<file path="config.mk">
export PLATFORM = asap7
export DESIGN_NAME = seq_signed_div_flat
export DESIGN_NICKNAME = d
export VERILOG_FILES = /design/src/rtl/seq_signed_div_if.sv /design/src/rtl/seq_signed_div.sv /design/src/flat_wrapper.sv
export SDC_FILE = /design/constraint.sdc
export NUM_CORES = 1
export LEC_CHECK = 0
export BUFFER_PORTS_ARGS = -buffer_cell BUFx2_ASAP7_75t_R
export CAP_MARGIN = 20
export CORE_MARGIN = 1
export CORE_UTILIZATION = 35
export CORNER = TC
export CTS_BUF_LIST = BUFx2_ASAP7_75t_R BUFx4_ASAP7_75t_R BUFx8_ASAP7_75t_R
export CTS_CLUSTER_SIZE = 40
export DETAILED_ROUTE_END_ITERATION = 12
export GPL_TIMING_DRIVEN = 0
export SYNTH_ARGS = -nofsm -noshare
export SYNTH_HDL_FRONTEND = slang
export SYNTH_SLANG_ARGS = --single-unit
</file>
<file path="constraint.sdc">
# times in ps, capacitances in fF
create_clock -name clk -period 370 [get_ports clk]
set_clock_uncertainty 10 [all_clocks]
set_input_delay 55.5 -clock clk [delete_from_list [all_inputs] [get_ports clk]]
set_output_delay 55.5 -clock clk [all_outputs]
set_load 2 [all_outputs]
</file>
<file path="src/rtl/seq_signed_div_if.sv">
// seq_signed_div_if
//   Handshake and data bundle for the iterative signed divider.
//   master : requester side (drives start/X/Y, observes status and results)
//   slave  : divider side (consumes start/X/Y, drives status and results)
//   Signals:
//     start        request, honoured only while ready=1
//     X, Y         signed dividend / divisor, captured on an accepted start
//     ready        divider idle and able to accept
//     busy         operation in progress
//     done         one-cycle pulse marking a fresh result
//     Q, R         signed quotient / remainder
//     div_by_zero  result came from a zero divisor
//     overflow     result came from -2^(WIDTH-1) / -1
interface seq_signed_div_if #(
  parameter int WIDTH = 8
) ();
  logic             start;
  logic [WIDTH-1:0] X;
  logic [WIDTH-1:0] Y;
  logic             ready;
  logic             busy;
  logic             done;
  logic [WIDTH-1:0] Q;
  logic [WIDTH-1:0] R;
  logic             div_by_zero;
  logic             overflow;

  modport master (
    output start, X, Y,
    input  ready, busy, done, Q, R, div_by_zero, overflow
  );

  modport slave (
    input  start, X, Y,
    output ready, busy, done, Q, R, div_by_zero, overflow
  );
endinterface

</file>
<file path="src/rtl/seq_signed_div.sv">
// seq_signed_div
//   Iterative signed integer divider: X / Y -> Q, R (truncating toward zero,
//   remainder takes the sign of the dividend). A radix-2 restoring core works
//   on operand magnitudes, one quotient bit per cycle, then a fix-up cycle
//   applies signs. Latency from accepted start to done is WIDTH+2 edges for
//   every operand pair, including divide-by-zero and the overflow case.
//   Ports:
//     clk  rising-edge clock
//     rst  synchronous, active-high reset (wins over everything)
//     bus  seq_signed_div_if.slave: start/X/Y in; ready/busy/done/Q/R/flags out
module seq_signed_div #(
  parameter int WIDTH = 8
) (
  input  logic                clk,
  input  logic                rst,
  seq_signed_div_if.slave     bus
);

  localparam int CW = $clog2(WIDTH + 1);
  localparam logic [CW-1:0] LAST_STEP = CW'(WIDTH);
  localparam logic [CW-1:0] CNT_ONE   = {{(CW-1){1'b0}}, 1'b1};
  localparam logic [WIDTH-1:0] MIN_NEG = {1'b1, {(WIDTH-1){1'b0}}};

  typedef enum logic [1:0] {
    IDLE = 2'd0,
    CALC = 2'd1,
    FIX  = 2'd2,
    DONE = 2'd3
  } state_t;

  // Two's complement negation, truncated to WIDTH bits.
  function automatic logic [WIDTH-1:0] neg(input logic [WIDTH-1:0] v);
    return ~v + {{(WIDTH-1){1'b0}}, 1'b1};
  endfunction

  // Unsigned magnitude of a signed operand. The result is read as unsigned,
  // so |-2^(WIDTH-1)| = 2^(WIDTH-1) is exact in WIDTH bits.
  function automatic logic [WIDTH-1:0] abs_mag(input logic [WIDTH-1:0] v);
    if (v[WIDTH-1]) begin
      return neg(v);
    end else begin
      return v;
    end
  endfunction

  state_t           state_r;
  logic [CW-1:0]    cnt_r;
  logic [WIDTH-1:0] p_r;      // partial remainder (always < 2^WIDTH)
  logic [WIDTH-1:0] a_r;      // dividend bits shift out the top, quotient bits shift in
  logic [WIDTH:0]   ymag_r;   // divisor magnitude, one guard bit wide
  logic             sx_r;
  logic             sy_r;
  logic             dz_r;
  logic             ov_r;

  logic             ready_r;
  logic             busy_r;
  logic             done_r;
  logic [WIDTH-1:0] q_out_r;
  logic [WIDTH-1:0] r_out_r;
  logic             dz_out_r;
  logic             ov_out_r;

  logic [WIDTH:0]   p_shift_s;
  logic [WIDTH-1:0] p_next_s;
  logic             qbit_s;
  logic [WIDTH-1:0] q_fix_s;
  logic [WIDTH-1:0] r_fix_s;

  // One restoring step: shift in the next dividend bit, subtract if it fits.
  // The difference is taken in WIDTH bits: whenever it is used the true
  // result is below |Y| <= 2^(WIDTH-1), so the dropped carry is always zero.
  always_comb begin
    p_shift_s = {p_r, a_r[WIDTH-1]};
    p_next_s  = p_shift_s[WIDTH-1:0];
    qbit_s    = 1'b0;
    if (p_shift_s >= ymag_r) begin
      p_next_s = p_shift_s[WIDTH-1:0] - ymag_r[WIDTH-1:0];
      qbit_s   = 1'b1;
    end else begin
      p_next_s = p_shift_s[WIDTH-1:0];
      qbit_s   = 1'b0;
    end
  end

  // Sign fix-up. With a zero divisor the core still leaves |X| in p_r, so
  // the remainder path naturally yields R = X; only Q needs forcing to -1.
  always_comb begin
    q_fix_s = a_r;
    r_fix_s = p_r;
    if (dz_r) begin
      q_fix_s = {WIDTH{1'b1}};
    end else if (sx_r ^ sy_r) begin
      q_fix_s = neg(a_r);
    end else begin
      q_fix_s = a_r;
    end
    if (sx_r) begin
      r_fix_s = neg(p_r);
    end else begin
      r_fix_s = p_r;
    end
  end

  // Control FSM, datapath registers and registered outputs.
  always_ff @(posedge clk) begin
    if (rst) begin
      state_r  <= IDLE;
      cnt_r    <= {CW{1'b0}};
      p_r      <= {WIDTH{1'b0}};
      a_r      <= {WIDTH{1'b0}};
      ymag_r   <= {(WIDTH+1){1'b0}};
      sx_r     <= 1'b0;
      sy_r     <= 1'b0;
      dz_r     <= 1'b0;
      ov_r     <= 1'b0;
      ready_r  <= 1'b1;
      busy_r   <= 1'b0;
      done_r   <= 1'b0;
      q_out_r  <= {WIDTH{1'b0}};
      r_out_r  <= {WIDTH{1'b0}};
      dz_out_r <= 1'b0;
      ov_out_r <= 1'b0;
    end else begin
      case (state_r)
        IDLE: begin
          if (bus.start) begin
            // Per-operation flags are recomputed here; the visible flags
            // only change together with Q/R at the end of the operation.
            sx_r    <= bus.X[WIDTH-1];
            sy_r    <= bus.Y[WIDTH-1];
            a_r     <= abs_mag(bus.X);
            ymag_r  <= {1'b0, abs_mag(bus.Y)};
            dz_r    <= (bus.Y == {WIDTH{1'b0}});
            ov_r    <= (bus.X == MIN_NEG) && (bus.Y == {WIDTH{1'b1}});
            p_r     <= {WIDTH{1'b0}};
            cnt_r   <= {CW{1'b0}};
            ready_r <= 1'b0;
            busy_r  <= 1'b1;
            state_r <= CALC;
          end else begin
            state_r <= IDLE;
          end
        end
        CALC: begin
          // WIDTH shift/subtract steps, then one extra CALC cycle before FIX
          // so that the latency is WIDTH+2 edges.
          if (cnt_r == LAST_STEP) begin
            state_r <= FIX;
          end else begin
            p_r     <= p_next_s;
            a_r     <= {a_r[WIDTH-2:0], qbit_s};
            cnt_r   <= cnt_r + CNT_ONE;
            state_r <= CALC;
          end
        end
        FIX: begin
          q_out_r  <= q_fix_s;
          r_out_r  <= r_fix_s;
          dz_out_r <= dz_r;
          ov_out_r <= ov_r;
          done_r   <= 1'b1;
          busy_r   <= 1'b0;
          state_r  <= DONE;
        end
        DONE: begin
          done_r  <= 1'b0;
          ready_r <= 1'b1;
          state_r <= IDLE;
        end
        default: begin
          done_r  <= 1'b0;
          busy_r  <= 1'b0;
          ready_r <= 1'b1;
          state_r <= IDLE;
        end
      endcase
    end
  end

  assign bus.ready       = ready_r;
  assign bus.busy        = busy_r;
  assign bus.done        = done_r;
  assign bus.Q           = q_out_r;
  assign bus.R           = r_out_r;
  assign bus.div_by_zero = dz_out_r;
  assign bus.overflow    = ov_out_r;

endmodule

</file>
<file path="src/flat_wrapper.sv">
// flat-port wrapper written by rule: the top's interface ports become plain ports
module seq_signed_div_flat 
#(
  parameter int WIDTH = 8
)
  (clk, rst, bus_start, bus_X, bus_Y, bus_ready, bus_busy, bus_done, bus_Q, bus_R, bus_div_by_zero, bus_overflow);
  seq_signed_div_if #(.WIDTH(WIDTH)) bus_i ();
  input  logic clk;
  input  logic rst;
  input wire logic [$bits(bus_i.start)-1:0] bus_start;
  input wire logic [$bits(bus_i.X)-1:0] bus_X;
  input wire logic [$bits(bus_i.Y)-1:0] bus_Y;
  output wire logic [$bits(bus_i.ready)-1:0] bus_ready;
  output wire logic [$bits(bus_i.busy)-1:0] bus_busy;
  output wire logic [$bits(bus_i.done)-1:0] bus_done;
  output wire logic [$bits(bus_i.Q)-1:0] bus_Q;
  output wire logic [$bits(bus_i.R)-1:0] bus_R;
  output wire logic [$bits(bus_i.div_by_zero)-1:0] bus_div_by_zero;
  output wire logic [$bits(bus_i.overflow)-1:0] bus_overflow;
  assign bus_i.start = bus_start;
  assign bus_i.X = bus_X;
  assign bus_i.Y = bus_Y;
  assign bus_ready = bus_i.ready;
  assign bus_busy = bus_i.busy;
  assign bus_done = bus_i.done;
  assign bus_Q = bus_i.Q;
  assign bus_R = bus_i.R;
  assign bus_div_by_zero = bus_i.div_by_zero;
  assign bus_overflow = bus_i.overflow;
  seq_signed_div #(.WIDTH(WIDTH)) u_core (.clk(clk), .rst(rst), .bus(bus_i));
endmodule
</file>
-- Word-level counts from Yosys, hierarchy flattened
Cells that the tools add are included.
- memory bits (writable): 0
- input bits: 19
- flip-flop bits (word level): 55
- memories kept: 0
- bits in latches: 0
- word-level logic and storage cells: 71
- output and inout bits: 21
- bits in read-only memories: 0
- mux-type cells: 24
- shift operators: 0
- add/subtract/negate cells: 6
- magnitude comparators: 1
- divide/modulo/power cells: 0
- eq/ne operators: 8
- reductions and logical operators: 11
- multiply operators: 0
- bitwise operators: 5
- operators with widths (operator ; number):
    $mux 8 ; 10
    $add 8x1->8 const B ; 4
    $not 8->8 ; 4
    $pmux 8 s2 ; 2
    $eq 8x8->1 const B ; 2
    $ge 9x8->1 ; 1
    $logic_not 8->1 ; 1
    $mux 4 ; 2
    $pmux 2 s4 ; 1
    $pmux 4 s2 ; 1
    $reduce_bool 2->1 ; 4
    $sub 8x8->8 ; 1
    $pmux 1 s2 ; 3
    $reduce_and 2->1 ; 3
    $add 4x1->4 const B ; 1
    $eq 2x2->1 const B ; 2
    $eq 4x4->1 const B ; 1
    $mux 1 ; 4
    $ne 2x2->1 const B ; 2
    $reduce_and 3->1 ; 1
    $eq 2x1->1 const B ; 1
    $logic_not 2->1 ; 1
    $mux 2 ; 1
    $logic_and 1x1->1 ; 1
    $xor 1x1->1 ; 1

-- Depth between registers and ports, before layout
Gate-level depths: netlist of run 1.
- depth in word-level cells: 5
- depth in mapped cells: 9

-- Worst setup path after synthesis of run 1
No wires, ideal clock.
- kind: register to register
- from: reg u_core.p_r[0]
- to: reg u_core.p_r[3]
- cell stages (with the launch flop): 7
- path slack: 72.6 ps
- setup time: 20.6 ps
- arrival time: 266.8 ps
- path through: DFFHQNx1 -> XNOR2x2 -> AND5x2 -> AOI221x1 -> OAI21x1 -> OR3x1 -> AND4x1
- cells in the longest elaborated chain, start to end: 4
- elaborated cells between the ends (all ways): 5
- those cells by class: add/sub (1); order compare (1); mux (3)
- RTL lines (what ; line ; RTL):
    start, declared ; seq_signed_div.sv:48 ; logic [WIDTH-1:0] p_r;
    start signal, assigned ; seq_signed_div.sv:110 ; p_r <= {WIDTH{1'b0}};
    start signal, assigned ; seq_signed_div.sv:136 ; p_r <= {WIDTH{1'b0}};
    start signal, assigned ; seq_signed_div.sv:151 ; p_r <= p_next_s;
    $sub 8x8->8 / $ge 9x8->1 (equally long branches) ; seq_signed_div.sv:78, seq_signed_div.sv:77 ;
    $mux 8 (*) ; seq_signed_div.sv:77 ; if (p_shift_s >= ymag_r) begin
    $mux 8 (*) ; seq_signed_div.sv:148 ; if (cnt_r == LAST_STEP) begin
    $pmux 8 s2 (*) ; seq_signed_div.sv:125 ; case (state_r)
Every way passes the cells marked *; elsewhere a longest branch is shown, timed or not. The select of a mux whose other input is x is not followed.
A chain may end at the register's enable or synchronous reset.

-- Worst setup path after layout of run 1
- from: reg u_core.state_r[1]
- to: reg u_core.a_r[7]
- cells in the longest elaborated chain, start to end: 3
- elaborated cells between the ends (all ways): 7
- those cells by class: eq/ne (3); mux (1); reduce/logical (3)
- RTL lines (what ; line ; RTL):
    start, declared ; seq_signed_div.sv:46 ; state_t state_r;
    start signal, assigned ; seq_signed_div.sv:108 ; state_r <= IDLE;
    start signal, assigned ; seq_signed_div.sv:140 ; state_r <= CALC;
    start signal, assigned ; seq_signed_div.sv:142 ; state_r <= IDLE;
    $eq 2x1->1 / $logic_not 2->1 (equally long branches) ; seq_signed_div.sv:125 ;
    $ne 2x2->1 (no source line) / $reduce_bool 2->1 (equally long branches) ; n/a ;
    $reduce_and 3->1 (no source line) ; n/a ;
    end signal, assigned ; seq_signed_div.sv:111 ; a_r <= {WIDTH{1'b0}};
    end signal, assigned ; seq_signed_div.sv:132 ; a_r <= abs_mag(bus.X);
    end signal, assigned ; seq_signed_div.sv:152 ; a_r <= {a_r[WIDTH-2:0], qbit_s};
    end, declared ; seq_signed_div.sv:49 ; logic [WIDTH-1:0] a_r;
Parallel ways exist; a longest one is shown, timed or not.

==> out/qor.txt, run 1 <==
Max Cap Violations = 0
Netlist cell types = 36
row cnt = 43
Fill cells = 721
global-route wire length before repair = 1560 um
Net Count, Synth = 415
Worst setup EP type = register
Max-slew headroom = 73.5%
Clock Root Buffer = BUFx4
Core ar. = 138 sq um
number of port buffers = 38
M3 Wirelength = 472 um
DR WL/cell = 1.85 um
arrival time worst endpoint = 366 ps
Syn Inst Count = 395
critical path launch point type = register
PnR worst setup slack = 42.3 ps
initial core utilization = 36.2%
DRC Markers = 0
WL M4 = 63 um
worst-margin pin slew = 84.7 ps
post-route antenna net violation count = 0
syn_area_per_cell = 0.126 sq um
total setup buffers inserted after CTS = 0
largest net degree at the start of global routing = 18
XOR/XNOR Fraction of Synth Area = 11.9%
Worst R2R Path Depth = 6
CP Class = reg -> reg
post-place setup slack = 44.1 ps
area grow syn2layout = 12.1%
# hold bufs at CTS = 0
Worst-path clk slew = 31 ps
Fmax = 3050 MHz
sequential area share after synthesis = 32.1%
all-layer global routing usage = 6.18%
total overflow reported by the global router = 0
Detail Placement HPWL = 779 um
M2 wire length = 418 um
Die Ht = 13.9 um
status = finished, final reports clean
CTS tree = built
drt first pass iters = 4
vias in the first global route = 3336
synthesized cell area = 50.0 sq um
Bufs on Longest Clock Path = 2
1st-iter DRT viols = 72
final setup fails = 0
Die ar. = 195 sq um
Clk Latency, worst-skew pair = 60 ps
Hold Path Depth = 3
RSZ-0062 raised after global routing = false
final period utilization = 88.6%
min-delay worst type = in -> reg
simple-gate share of the synthesized area = 21.2%
VDD IR max = 0.00226 V
crit path max fanout = 10
WHS = 16.7 ps
complex-gate fraction of the synthesized area = 25.9%
H-tree depth = 2
total number of vias = 3555
Final Hold Viols = 0
clock net sink count = 55
Adder-Cell Fraction of Synth Area = 0.934%
Final Max Tran Viols = 0
share of layout cells above drive strength 1 = 42.2%
FF-to-FF setup slack = 42 ps
average vias per placed instance = 6.75
Total Wirelength = 973 um
NumNets Final = 460
Yosys warning total = 1
Post-Route Setup TNS = 0 ps
total I/O pin count = 40
total CTS buffers = 5
Pwr Density = 8370 nW/um^2
synthesized flop and latch total = 55
Pleak = 48.8 nW
min cycle time layout = 328 ps
post-CTS resize count = 0
CP required = 408 ps
die width = 13.9 um
routability cong. = 0.582
largest family of logic cells by synthesized area = compound AO/OA/AOI/OAI gates
Antenna Cells = 0
==> final timing paths <==
check,startpoint,to
worst max-delay path,u_core.state_r[1],u_core.a_r[7]
worst min-delay path,bus_X[6],u_core.ov_r
worst max register to register,u_core.state_r[1],u_core.a_r[7]
worst min register to register,u_core.bus.Q[0],u_core.bus.Q[0]
==> power breakdown <==
part           internal [W]  leakage (nW)  switching (W)
combinational     0.0000928          35.8      0.0000850
sequential         0.000189          12.2      0.0000148
clock             0.0000284         0.853      0.0000581
==> metal layers <==
metal | vias up | GRT usage [%] | part of all wire (%)
M1 | 1446 | - | -
M2 | 1957 | 14.3 | 43
M7 | - | 0 | 0
M5 | 0 | 1.36 | 1.8
M3 | 137 | 12.6 | 49
M6 | 0 | 0 | 0
M4 | 15 | 1.57 | 6.5
==> per-stage QoR <==
stage	total power [W]	utilization [%]	cells	cell area, sq um
global route	0.000484	40.6	527	56.0
floorplan	0.000366	-	395	50.0
CTS	0.000470	40.6	527	56.0
global placement	0.000388	40.1	519	55.2
detailed placement	0.000389	40.1	519	55.2
finish	0.000468	40.6	527	56.0
==> worst max-delay path: stages (launching register included) <==
cell	delay (ps)
DFFHQNx1	76
INVx1	44
OR3x1	45
BUFx2	36
OR4x1	50
OA211x2	44
NOR2x1	11
==> flip-flops by register name, indices dropped and copies added (netlist names), 2 cells and up <==
signal / flops
u_core.a_r: 8
u_core.bus.Q: 8
u_core.bus.R: 8
u_core.p_r: 8
u_core.ymag_r: 8
u_core.cnt_r: 4
u_core.state_r: 2
==> placed cells by master (no fill, tap or decap), drive strengths merged <==
cell type and count:
BUF 63, DFFHQN 55, INV 54, XNOR2 31
OA211 30, NAND2 29, AO21 27, OR3 19
AND3 19, OA21 18, AND2 17, NOR2 13
AO221 10, OAI21 10, OR2 9, XOR2 6
AO22 5, AND4 4, AOI211 4, AOI21 3
OR4 2, MAJ 2, AOI221 2, OR5 2
AO32 2, AND5 2, OA33 1, AOI22 1
FA 1
==> Yosys cell counts <==
| master | n | area, sq um |
|---|---|---|
| OR3x1 | 19 | 1.66 |
| AO21x1 | 27 | 2.36 |
| AO221x1 | 10 | 1.46 |
| XOR2x2 | 6 | 0.962 |
| BUFx6f | 1 | 0.146 |
| NOR2x1 | 13 | 1.14 |
| OR5x1 | 2 | 0.233 |
| INVx2 | 6 | 0.350 |
| FAx1 | 1 | 0.204 |
| AOI221x1 | 2 | 0.408 |
| AO22x1 | 5 | 0.656 |
| BUFx4f | 2 | 0.233 |
| AND2x2 | 17 | 1.49 |
| DFFHQNx1 | 55 | 16.0 |
| AND5x2 | 1 | 0.292 |
| NAND2x2 | 1 | 0.146 |
| AND4x1 | 4 | 0.408 |
| AOI211x1 | 4 | 0.700 |
| XNOR2x2 | 29 | 4.65 |
| INVx1 | 45 | 1.97 |
| AOI22x1 | 1 | 0.146 |
| AND3x1 | 19 | 1.66 |
| AND5x1 | 1 | 0.117 |
| OR4x1 | 2 | 0.204 |
| OAI21x1 | 10 | 1.17 |
| AOI21x1 | 3 | 0.350 |
| MAJx2 | 2 | 0.262 |
| OA211x2 | 30 | 3.50 |
| NAND2x1 | 28 | 2.45 |
| AO32x1 | 2 | 0.233 |
| BUFx3 | 1 | 0.0875 |
| XNOR2x1 | 2 | 0.350 |
| OR2x2 | 9 | 0.787 |
| OA33x2 | 1 | 0.146 |
| OA21x2 | 18 | 1.84 |
| BUFx2 | 16 | 1.17 |
==> area by class of cell <==
class | count | area (sq um) | area share (%)
Sequential cell | 55 | 16.0 | 28.6
Clock buffer | 5 | 0.510 | 0.911
Inverter | 51 | 2.32 | 4.14
Timing Repair Buffer | 38 | 2.77 | 4.95
Tap cell | 86 | 2.51 | 4.48
Clock inverter | 3 | 0.233 | 0.417
Multi-Input combinational cell | 269 | 30.0 | 53.5
Buffer | 20 | 1.63 | 2.92
==> cells by family (layout without fill, tap and decap cells) <==
kind of cell / after synthesis / count (layout)
AO/OA/AOI/OAI: 113 / 113
XOR/XNOR: 37 / 37
adder cells (fa/ha/maj): 3 / 3
buffers and inverters: 71 / 117
flip-flops: 55 / 55
AND/OR/NAND/NOR: 116 / 116
(Power assumes the default switching activity.)
==> run 2: changes to the inputs <==
REMOVE_ABC_BUFFERS = 1   (was unset)
==> out/qor.txt, run 2 (synthesis gave the netlist of run 1 again) <==
status = finished, final reports clean
CP peak stage delay = 78 ps
DRC Markers = 0
Sw Pwr = 0.000160 W
largest net degree at the start of global routing = 38
total CTS buffers = 5
crit path max fanout = 20
commonest non-fill, non-tap cell in the layout = DFFHQNx1
arrival time worst endpoint = 398 ps
Fmax = 2810 MHz
Bufs on Longest Clock Path = 2
Max Cap Violations = 0
most frequent cells in the layout = DFFHQNx1, INVx1, BUFx2
routability cong. = 0.556
total number of vias = 3437
VDD IR max = 0.00211 V
Pwr Density = 8590 nW/um^2
P_int = 0.000308 W
critical path launch point type = register
Clock Root Buffer = BUFx4
Post-Route Setup TNS = 0 ps
Max-slew headroom = 26.8%
post-route antenna net violation count = 0
initial core utilization = 36.2%
final setup fails = 0
final period utilization = 96.2%
worst-path cell chain = INVx1 -> OR3x2 -> NAND2x2 -> OA211x2 -> OA21x2 -> AO21x1
CTS tree = built
FF-to-FF setup slack = 14 ps
min-delay worst type = in -> reg
worst-margin pin slew = 234 ps
Die Ht = 13.9 um
Die ar. = 195 sq um
number of port buffers = 39
crit path max-delay cell type = DFFHQNx1
H-tree depth = 2
NumNets Final = 441
Clk Latency, worst-skew pair = 60 ps
Final Max Tran Viols = 0
Total Wirelength = 903 um
min cycle time layout = 356 ps
Antenna Cells = 0
WHS = 16.0 ps
total overflow reported by the global router = 0
DR WL/cell = 1.78 um
Detail Placement HPWL = 705 um
average vias per placed instance = 6.77
Pleak = 47.0 nW
Worst setup EP type = register
Buffers & Inverters on Critical Path = 1
CP Class = reg -> reg
CP delay by family, top = simple AND/OR/NAND/NOR gates
1st-iter DRT viols = 61
share of layout cells above drive strength 1 = 40.0%
Core ar. = 138 sq um
Flop pwr share = 44.5%
row cnt = 43
Worst-path clk slew = 32 ps
total I/O pin count = 40
area grow syn2layout = 9.28%
clock net sink count = 55
drt first pass iters = 4
global-route wire length before repair = 1480 um
RSZ-0062 raised after global routing = false
total setup buffers inserted after CTS = 0
combinational power share = 35.5%
clock power share = 20.0%
all-layer global routing usage = 5.78%
switching part of the total = 34.2%
Final Hold Viols = 0
CP required = 412 ps
die width = 13.9 um
vias in the first global route = 3163
-- run 2: power groups by stage --
stage               sequential, W  clock (W)  combinational [W]
finish                   0.000208  0.0000939           0.000166
global route             0.000210  0.0000997           0.000174
CTS                      0.000209  0.0000954           0.000166
detailed placement       0.000216          0           0.000166
global placement         0.000216          0           0.000165
floorplan                0.000213          0           0.000145
-- run 2: timing repair --
item / in CTS / in global routing
resized for setup: 2 / 0
hold endpoints to repair: 0 / 0
setup endpoints to repair: 10 / 0
hold buffers: 0 / 0
-- run 2: final cells by class --
| type | count | area [sq um] |
|---|---|---|
| multi-input combinational | 269 | 30.0 |
| clock buffer | 5 | 0.510 |
| timing repair buffer | 39 | 2.84 |
| inverter | 51 | 2.32 |
| tap | 86 | 2.51 |
| sequential | 55 | 16.0 |
| clock inverter | 3 | 0.335 |
| fill | 691 | 83.3 |
-- run 2: per-stage QoR --
stage                     instance area [sq um]  util (%)  power [W]  std cells  setup WS, ps
after floorplan                            48.3         -   0.000359        375          3.80
after global placement                     53.7      38.9   0.000381        500         -49.2
final                                      54.6      39.6   0.000469        508          14.2
after global routing                       54.6      39.6   0.000484        508          4.68
after CTS                                  54.6      39.6   0.000470        508          18.1
after detailed placement                   53.7      38.9   0.000382        500         -50.9
-- run 2: worst reg2reg max path, delay by kind of cell, from the launching register on --
| kind | cells | stage delay, ps |
|---|---|---|
| AND/OR/NAND/NOR | 2 | 141 |
| AO/OA/AOI/OAI | 3 | 77 |
| buffers and inverters | 1 | 42 |
| flip-flops | 1 | 78 |
-- run 2: per-layer routing --
layer  vias to the layer above  routed length [um]  part of all wire [%]  GRT usage [%]
M1                        1409                   -                     -              -
M7                           -                   0                     0              0
M3                         115                 430                    48           11.5
M2                        1892                 404                    45           13.6
M6                           0                   0                     0              0
M5                           0                  21                   2.3           1.47
M4                          21                  47                   5.2           1.47
-- run 2: path summary, 6_finish.rpt --
path / depth (start not counted) / startpoint / end
hold reg to reg: 1 / u_core.bus.Q[0] / u_core.bus.Q[0]
setup / recovery: 6 / u_core.state_r[1] / u_core.a_r[0]
hold / removal: 3 / bus_X[6] / u_core.ov_r
setup reg to reg: 6 / u_core.state_r[1] / u_core.a_r[0]
